[src/rtl/writeback_queue.sv]
// Writeback queue: buffers ALU/memory results and drains one per cycle into the
// register file write port, with a pending scoreboard and youngest-entry bypass.
module writeback_queue #(
  parameter int unsigned DATA_W = 19,
  parameter int unsigned ADDR_W = 3,
  parameter int unsigned DEPTH  = 4
) (
  input  logic                      clk,
  input  logic                      rst,
  input  logic                      mem_valid,
  input  logic [ADDR_W-1:0]         mem_addr,
  input  logic [DATA_W-1:0]         mem_data,
  output logic                      mem_ready,
  input  logic                      alu_valid,
  input  logic [ADDR_W-1:0]         alu_addr,
  input  logic [DATA_W-1:0]         alu_data,
  output logic                      alu_ready,
  input  logic                      hold,
  output logic                      we3,
  output logic [ADDR_W-1:0]         a3,
  output logic [DATA_W-1:0]         wd3,
  input  logic [ADDR_W-1:0]         rd_a1,
  input  logic [ADDR_W-1:0]         rd_a2,
  output logic                      byp1_hit,
  output logic                      byp2_hit,
  output logic [DATA_W-1:0]         byp1_data,
  output logic [DATA_W-1:0]         byp2_data,
  output logic [(2**ADDR_W)-1:0]    pending,
  output logic [$clog2(DEPTH):0]    count,
  output logic                      full,
  output logic                      empty
);

  localparam int unsigned PTR_W = $clog2(DEPTH);
  localparam int unsigned CNT_W = PTR_W + 1;

  typedef struct packed {
    logic [ADDR_W-1:0] addr;
    logic [DATA_W-1:0] data;
  } entry_t;

  entry_t            slots [DEPTH];
  logic [PTR_W-1:0]  wr_ptr;
  logic [PTR_W-1:0]  rd_ptr;
  logic [CNT_W-1:0]  cnt;

  logic              deq;
  logic              enq;
  logic              space;
  entry_t            in_entry;

  // Flow control: memory path wins; a full queue still accepts while draining.
  always_comb begin
    empty     = (cnt == '0);
    full      = (cnt == CNT_W'(DEPTH));
    count     = cnt;
    deq       = !empty && !hold;
    space     = !full || deq;
    mem_ready = space;
    alu_ready = space && !mem_valid;
    enq       = space && (mem_valid || alu_valid);
    in_entry  = mem_valid ? '{addr: mem_addr, data: mem_data}
                          : '{addr: alu_addr, data: alu_data};
  end

  // Register file write port driven from the head entry.
  always_comb begin
    we3 = deq;
    a3  = '0;
    wd3 = '0;
    if (!empty) begin
      a3  = slots[rd_ptr].addr;
      wd3 = slots[rd_ptr].data;
    end
  end

  // Scan oldest to youngest so the last match seen is the youngest.
  always_comb begin
    logic [PTR_W-1:0] idx;
    idx       = '0;
    pending   = '0;
    byp1_hit  = 1'b0;
    byp2_hit  = 1'b0;
    byp1_data = '0;
    byp2_data = '0;
    for (int unsigned k = 0; k < DEPTH; k++) begin
      idx = rd_ptr + PTR_W'(k);
      if (CNT_W'(k) < cnt) begin
        pending[slots[idx].addr] = 1'b1;
        if (slots[idx].addr == rd_a1) begin
          byp1_hit  = 1'b1;
          byp1_data = slots[idx].data;
        end
        if (slots[idx].addr == rd_a2) begin
          byp2_hit  = 1'b1;
          byp2_data = slots[idx].data;
        end
      end
    end
  end

  always_ff @(posedge clk) begin
    if (rst) begin
      wr_ptr <= '0;
      rd_ptr <= '0;
      cnt    <= '0;
    end else begin
      if (enq) wr_ptr <= wr_ptr + PTR_W'(1);
      if (deq) rd_ptr <= rd_ptr + PTR_W'(1);
      cnt <= cnt + CNT_W'(enq) - CNT_W'(deq);
    end
  end

  // Payload storage needs no reset; validity comes from pointers and count.
  always_ff @(posedge clk) begin
    if (!rst && enq) slots[wr_ptr] <= in_entry;
  end

endmodule

[config.mk]
export PLATFORM = asap7
export DESIGN_NAME = writeback_queue
export DESIGN_NICKNAME = d
export VERILOG_FILES = /design/src/rtl/writeback_queue.sv
export SDC_FILE = /design/constraint.sdc
export NUM_CORES = 1
export LEC_CHECK = 0
export BUFFER_PORTS_ARGS = -buffer_cell BUFx2_ASAP7_75t_R
export CELL_PAD_IN_SITES_DETAIL_PLACEMENT = 1
export CELL_PAD_IN_SITES_GLOBAL_PLACEMENT = 1
export CORE_MARGIN = 1
export CORE_UTILIZATION = 36
export CORNER = WC
export DETAILED_ROUTE_END_ITERATION = 8
export GPL_TIMING_DRIVEN = 0
export PLACE_DENSITY = 0.69
export SLEW_MARGIN = 20
export SYNTH_ARGS = -nofsm -noshare
export SYNTH_HDL_FRONTEND = slang
export SYNTH_SLANG_ARGS = --single-unit
[constraint.sdc]
# times in ps, capacitances in fF
create_clock -name clk -period 1890 [get_ports clk]
set_clock_uncertainty 20 [all_clocks]
set_input_delay 378 -clock clk [delete_from_list [all_inputs] [get_ports clk]]
set_output_delay 378 -clock clk [all_outputs]
set_load 0.5 [all_outputs]
==> out/qor.csv, run 1 <==
metric,value,unit
status,completed,
"Setup violations, final",0,
vias in the first global route,10700,
worst setup margin,651,ps
CTS tree,done,
Post-synth top cells,"NAND2x1, OA21x2, BUFx2, OA211x2, DFFHQNx1",
crit path max fanout,10,
Post-Synthesis Net Count,1303,
maximum VDD drop,694,uV
# rows,73,
fmax,0.807,GHz
DRT Wirelength,4050,um
largest cells by area after synthesis,"DFFHQNx1, NAND2x1, OA21x2",
share of layout cells above drive strength 1,49.7,%
Tmin final,1239,ps
Resized cells post-CTS,0,
Slew @ Worst Pin,177,ps
Syn Inst Count,1247,
TritonRoute pass-1 iters,4,
Mapped Area,141,um2
number of hold buffers added after CTS,0,
Vias/cell,7.55,
Starting Density,36.3,%
IO Pins,133,
Port Buffers,130,
Antenna Cells,0,
Place WS,654,ps
final net count,1444,
area delta synth->final,11.4,%
Hold WS,77.8,ps
DP HPWL,3520,um
Clock Sinks,97,
first-pass GRT wire length,6050,um
Critical Path RT,1492,ps
Final ANT Viol Nets,0,
Setup crit end kind,primary output,
clock latency on the worst-skew pair,95,ps
Final Util,40.4,%
Crit Path Class,input port to primary output,
Worst slew margin,44.7,%
Num CTS Buffers,9,
Synth Flop Type,DFFHQNx1,
Setup TNS Final,0,ps
clk root buf,BUFx4,
most common cell in the netlist,NAND2x1,
drt initial violations,203,
async set-reset flop share out of synthesis,0,%
number of hold violations in the final report,0,
synthesis warning total,1,
Final Max Tran Viols,0,
syn avg cell area,0.113,um2
vias,11600,
drt drc,0,
top cell type's share of synthesized area,20.0,%
largest net degree at the start of global routing,15,
sequential share of the synthesized area,20.0,%
Tot GR Track Use,9.98,%
Chip Width,21.8,um
H-tree Lvls,3,
final worst-path cycle share,65.5,%
max_cap viols,0,
clk buf depth,2,
unrepaired setup endpoints after global routing,no,
top cell type by total area after synthesis,DFFHQNx1,
Lkg Pwr,1900,nW
CP arrival,841,ps
Die Y,21.8,um
HP Class,flip-flop to flip-flop,
Setup crit start kind,input port,
wire length per cell after detailed routing,2.63,um
Post-CTS Repair Setup Buffers,0,
Die Area,476,um2
synth unique cells,37,
remaining global-route overflow,0,
# placed instances,1523,
GPL Wtd Cong,0.610,
"CTS clk-pin slew, worst paths",23,ps
Non-Filler Instances,1538,
"flops & latches, synth",97,
Pwr Density,3340,nW/um2
core area,390,um2
==> critical path, cell delays in order <==
cell	delay, ps
BUFx2	30
INVx1	56
OR3x1	42
AND5x1	71
OAI21x1	50
BUFx2	63
BUFx3	56
NOR2x1	25
AOI221x1	25
BUFx2	39
==> cell families after synthesis <==
logic type / count (synthesis) / share of synthesized area [%]
buffers and inverters: 210 / 9.74
and+or+nand+nor: 460 / 29.2
DFF: 97 / 20.0
adders and majority gates: 1 / 0.144
AOI/OAI and AO/OA: 449 / 37.5
xor gates and xnor gates: 30 / 3.45
==> worst paths after layout <==
kind	from	to	slack, ps	cells past startpoint
max reg2reg	count[2]	count[2]	1252	11
min	slots[2][5]	slots[2][5]	78	2
min reg2reg	slots[2][5]	slots[2][5]	78	2
max	rd_a1[2]	byp1_data[14]	651	10
==> layout by cell type (no fill, tap or decap), types with 8 or more instances in the layout <==
cell and count:
NAND2x1 249, BUFx2 240, OA21x2 189, OA211x2 103, DFFHQNx1 97, INVx1 78, AND2x2 71, AO21x1 57
NOR2x1 52, AOI221x1 37, AND3x1 31, AOI21x1 25, OR4x1 25, XNOR2x2 20, BUFx3 15, OR3x1 14
AO211x2 9, BUFx10 9, AO221x1 8
==> registers in the layout (all words and copies together), names as in the netlist, named ones only <==
register	flops
slots	88
count	3
rd_ptr	2
wr_ptr	2
==> per-stage QoR <==
stage	total power, mW	area [um2]
floorplan	0.414	141
global route	0.548	157
finish	0.525	157
detailed placement	0.492	155
global placement	0.488	155
CTS	0.527	157
==> cell type report <==
cell class | count | area [um2]
clock inverter | 1 | 0.102
multi-input combinational | 940 | 99.2
tap | 146 | 4.26
sequential | 97 | 28.3
clock buffer | 14 | 2.32
buffer | 129 | 10.2
inverter | 81 | 3.59
timing repair buffer | 130 | 9.48
fill | 2553 | 232
==> report_power, final <==
part | internal [mW] | total (mW) | leakage (nW) | switching [mW]
combinational | 0.195 | 0.369 | 1550 | 0.173
clock | 0.0191 | 0.0348 | 47.3 | 0.0157
sequential | 0.0903 | 0.122 | 311 | 0.0310
total | 0.304 | 0.525 | 1900 | 0.220
==> routing by layer <==
metal	up-vias	routed length, um	share of wire (%)	global-route usage, %
M1	4597	-	-	-
M2	6402	1860	46	26.1
M3	546	1850	46	19.3
M4	64	267	6.6	1.22
M5	0	66	1.6	1.62
M6	0	0	0	0
M7	-	0	0	0
Power figures use the tool's default switching activity.
==> run 2, diff against run 1 <==
- PLACE_DENSITY: 0.69 -> 0.71
- clock period: 1890 -> 1110 ps (I/O delays scaled with it)
==> run 2 against run 1 <==
  * Flip-flop and latch count is the same
  * Core utilization grew 0.15 points
  * Sequential share of layout area shrank 0.066 points
  * Register-to-register slack lost 780 ps
  * Wire length grew 0.35%
  * First-iteration DRC count shrank 25%
  * Cell count is essentially flat
  * Design area grew 0.37%
==> out/qor.csv, run 2 (same netlist as run 1, synthesis figures left out) <==
metric,value,unit
CP cell instances,BUFx6f -> AND2x2 -> AO21x1 -> OAI21x1 -> XNOR2x2 -> OR4x1 -> BUFx3 -> BUFx2 -> NOR2x1 -> AOI221x1 -> BUFx2,
number of hold buffers added after CTS,0,
Worst slew margin,42.1,%
fmax,1.02,GHz
Tmin final,983,ps
# rows,73,
clk buf depth,2,
drt drc,0,
IO Pins,133,
unrepaired setup endpoints after global routing,no,
"leading cell type in the layout, fill and taps excluded",NAND2x1,
Post-CTS Repair Setup Buffers,0,
TritonRoute pass-1 iters,4,
Antenna Cells,0,
area delta synth->final,11.8,%
H-tree Lvls,3,
wire length per cell after detailed routing,2.64,um
Final Max Tran Viols,0,
Slew @ Worst Pin,185,ps
Clock power frac,7.8,%
final instance area,158,um2
CP arrival,741,ps
first-pass GRT wire length,6060,um
Die Area,476,um2
Setup crit end kind,primary output,
# placed instances,1523,
Setup TNS Final,0,ps
Gate power share,69.4,%
cell mode on critical path,BUFx2,
largest register by flop count,slots,
Setup crit start kind,flip-flop,
"CTS clk-pin slew, worst paths",25,ps
drt initial violations,152,
crit path max fanout,10,
largest net degree at the start of global routing,16,
Vias/cell,7.62,
vias,11700,
DRT Wirelength,4060,um
final worst-path cycle share,88.6,%
Final ANT Viol Nets,0,
most frequent cells in the layout,"NAND2x1, BUFx2, OA21x2, OA211x2, DFFHQNx1",
Critical Path RT,868,ps
Num CTS Buffers,9,
Lkg Pwr,1920,nW
vias in the first global route,10700,
Die Y,21.8,um
HP Class,flip-flop to flip-flop,
max_cap viols,0,
status,completed,
"Setup violations, final",0,
Place WS,185,ps
Port Buffers,130,
critical path's slowest cell,DFFHQNx1,
Starting Density,36.3,%
GPL Wtd Cong,0.618,
maximum VDD drop,1620,uV
Post-DP Area,155,um2
final net count,1444,
Top delay family on crit path,buffers and inverters,
GR Util M3,19.5,%
Net Sw Frac,41.6,%
share of layout cells above drive strength 1,49.7,%
M2 track demand over resource,25.6,%
cell-internal power,0.527,mW
CP peak stage delay,94,ps
Non-Filler Instances,1539,
CTS tree,done,
clock latency on the worst-skew pair,98,ps
Tot GR Track Use,10.0,%
M4 Usage GRT,1.68,%
clk root buf,BUFx4,
worst setup margin,127,ps
Final Util,40.6,%
Crit Path Class,flip-flop to primary output,
Largest register FFs,88,
number of hold violations in the final report,0,
NetSw,0.376,mW
remaining global-route overflow,0,
DP HPWL,3500,um
Chip Width,21.8,um
buffers plus inverters on the worst setup path,4,
grt peak-use layer,M2,
Resized cells post-CTS,0,
core area,390,um2
Hold WS,77.6,ps
Pwr Density,5730,nW/um2
Seq pwr share,22.8,%
total power,0.905,mW
Clock Sinks,97,
==> run 2: cell count changes in the layout (fill, tap and decap cells not counted), sizes merged <==
cell  before  now
BUF      273  274
==> run 2: power by group through the flow <==
| stage | combinational [mW] | clock, mW | sequential (mW) |
|---|---|---|---|
| floorplan | 0.504 | 0 | 0.199 |
| global placement | 0.621 | 0 | 0.208 |
| detailed placement | 0.628 | 0 | 0.209 |
| CTS | 0.629 | 0.0708 | 0.206 |
| global route | 0.660 | 0.0738 | 0.210 |
| finish | 0.628 | 0.0703 | 0.207 |
==> run 2: final timing paths <==
kind / startpoint / endpoint / slack, ps / depth (start not counted)
setup / recovery: rd_ptr[1] / byp2_data[13] / 127 / 11
hold / removal: slots[2][16] / slots[2][16] / 78 / 2
setup reg to reg: count[2] / count[2] / 472 / 11
hold reg to reg: slots[2][16] / slots[2][16] / 78 / 2
==> run 2: worst min-delay path: stages (launching register included) <==
cell      delay, ps
DFFHQNx1         79
NAND2x1          16
OA21x2           24
==> run 2: metal layers <==
layer	vias up	wire [um]
M1	4599	-
M2	6464	1800
M3	592	1870
M4	68	315
M5	0	77
M6	0	0
M7	-	0
==> run 2: layout make-up <==
class,count,area (um2)
Tap cell,146,4.26
Timing Repair Buffer,130,9.48
Fill cell,2607,232
Multi-Input combinational cell,940,99.2
Sequential cell,97,28.3
Inverter,81,3.59
Buffer,129,10.2
Clock inverter,1,0.117
Clock buffer,15,2.89
==> run 3, diff against run 2 <==
- ABC_AREA: default -> 1
- CAP_MARGIN: default -> 15
- CORE_MARGIN: 1 -> 0.75
==> run 3 against run 2 <==
  * Worst setup slack better by 79 ps
  * Synthesized area up 15%
  * Sequential power about the same
  * Combinational power up 19%
  * Die area up 8.5%
  * Cell count up 18%
  * Register-to-register slack better by 120 ps
  * Sequential share of layout area down 2.1 points
  * Wire length up 9.4%
  * Largest power group unchanged
==> out/qor.csv, run 3 <==
metric,value,unit
status,completed,
drt drc,0,
fmax,1.11,GHz
crit path max fanout,10,
Final ANT Viol Nets,0,
Vias/cell,7.08,
top cell type by total area after synthesis,DFFHQNx1,
M3 WL,2070,um
"flops & latches, synth",97,
"Setup violations, final",0,
Clock Sinks,97,
M4 Wirelength,241,um
synth unique cells,30,
HP Class,flip-flop to flip-flop,
final instance area,179,um2
Resized cells post-CTS,0,
Slew @ Worst Pin,122,ps
"CTS clk-pin slew, worst paths",24,ps
Setup crit start kind,flip-flop,
Die Area,516,um2
# rows,78,
Tot GR Track Use,10.4,%
clock latency on the worst-skew pair,96,ps
remaining global-route overflow,0,
Final Max Tran Viols,0,
CP arrival,663,ps
Post-Synthesis Net Count,1569,
Post-DP Area,176,um2
Num CTS Buffers,9,
Starting Density,36.3,%
most common cell in the netlist,AO21x1,
Tmin final,905,ps
share of layout cells above drive strength 1,26.0,%
Worst slew margin,61.8,%
maximum VDD drop,2080,uV
clk root buf,BUFx4,
Setup TNS Final,0,ps
post-route M2 wirelength,2050,um
wire length per cell after detailed routing,2.45,um
largest register by flop count,slots,
H-tree Lvls,3,
number of hold buffers added after CTS,0,
syn avg cell area,0.107,um2
unrepaired setup endpoints after global routing,no,
GPL Wtd Cong,0.591,
Mapped Area,162,um2
Critical Path RT,868,ps
first-pass GRT wire length,6710,um
Die Y,22.7,um
TritonRoute pass-1 iters,4,
largest net degree at the start of global routing,17,
Pwr Density,5670,nW/um2
"leading cell type in the layout, fill and taps excluded",AO21x1,
clk buf depth,2,
final net count,1708,
Antenna Cells,0,
synthesis warning total,1,
async set-reset flop share out of synthesis,0,%
most frequent cells in the layout,"AO21x1, NOR2x1, BUFx2, INVx1, NAND2x1",
final worst-path cycle share,81.5,%
number of hold violations in the final report,0,
Largest register FFs,88,
Post-CTS Repair Setup Buffers,0,
vias in the first global route,12200,
top cell type's share of synthesized area,17.5,%
Crit Path Class,flip-flop to primary output,
Syn Inst Count,1513,
vias,12800,
area delta synth->final,10.3,%
largest cells by area after synthesis,"DFFHQNx1, AO21x1, NOR2x1",
drt initial violations,201,
DRT Wirelength,4440,um
Synth Flop Type,DFFHQNx1,
Lkg Pwr,2210,nW
Setup crit end kind,primary output,
CTS tree,done,
max_cap viols,0,
DP HPWL,3910,um
sequential share of the synthesized area,17.5,%
Port Buffers,128,
Post-synth top cells,"AO21x1, NOR2x1, INVx1, NAND2x1, OAI21x1",
Chip Width,22.7,um
IO Pins,133,
core area,446,um2
[run 3: changes by cell type in the layout (fill, tap and decap cells not counted), sizes merged, moves of 19 or more]
cell | before | now
AOI221 | 37 | 0
INV | 82 | 177
AO32 | 2 | 21
XNOR2 | 24 | 1
AOI21 | 25 | 62
NOR2 | 54 | 242
NAND2 | 249 | 191
OA21 | 189 | 28
NOR3 | 3 | 39
AO21 | 57 | 245
OA211 | 103 | 0
NAND3 | 2 | 25
OAI21 | 7 | 113
[run 3: final cells by class]
cell class / count / area [um2]
sequential: 97 / 28.3
clock buffer: 10 / 2.17
buffer: 118 / 12.0
timing repair buffer: 128 / 9.33
fill: 3033 / 267
clock inverter: 5 / 0.642
tap: 156 / 4.55
multi-input combinational: 1125 / 114
inverter: 173 / 7.76
[run 3: final timing paths]
check | slack [ps] | endpoint | start | cells past startpoint
setup / recovery | 205 | byp2_data[10] | rd_ptr[0] | 14
hold / removal | 97 | slots[2][16] | slots[2][16] | 2
setup reg to reg | 589 | count[1] | count[1] | 8
hold reg to reg | 97 | slots[2][16] | slots[2][16] | 2
[run 3: critical path, stage by stage, from the launching register on]
cell and delay [ps]:
DFFHQNx1 81, BUFx6f 42, INVx3 27, BUFx3 51, NOR2x1 33, OAI21x1 36
AND2x4 43, NOR2x1 19, OAI21x1 24, NOR2x1 35, BUFx6f 47, BUFx6f 40
NAND2x1 29, NAND2x2 18, BUFx2 30
[run 3: stage by stage]
| step | util [%] | hold WS (ps) | worst slack, ps | instances | power, mW |
|---|---|---|---|---|---|
| global placement | 39.5 | 95.1 | 238 | 1797 | 0.944 |
| CTS | 40.1 | 95.5 | 197 | 1812 | 1.02 |
| global route | 40.1 | 99.7 | 167 | 1812 | 1.06 |
| detailed placement | 39.5 | 95.1 | 234 | 1797 | 0.954 |
| floorplan | - | 85.4 | 320 | 1513 | 0.803 |
| finish | 40.1 | 97.0 | 205 | 1812 | 1.01 |
[run 3: report_power, final]
group | leakage [nW] | switching [mW] | internal, mW | total, mW
combinational | 1870 | 0.427 | 0.317 | 0.746
sequential | 290 | 0.0514 | 0.153 | 0.205
clock | 52.3 | 0.0295 | 0.0341 | 0.0636
total | 2210 | 0.508 | 0.504 | 1.01
[run 3: cells by family (layout without fill, tap and decap cells)]
family | after synthesis | after routing | synth area share (%)
compound gates | 488 | 488 | 31.2
xor+xnor | 10 | 10 | 0.999
fa+ha+maj | 1 | 1 | 0.126
buf+inv | 291 | 434 | 12.2
flops | 97 | 97 | 17.5
simple gates | 626 | 626 | 38.1
[run 3: routing by layer]
metal / global-route usage, % / vias to the layer above / share of wire [%]
M7: 0 / - / 0
M6: 0 / 0 / 0
M5: 1.49 / 0 / 1.8
M4: 1.18 / 74 / 5.4
M3: 20.8 / 541 / 47
M2: 26.9 / 7031 / 46
M1: - / 5185 / -
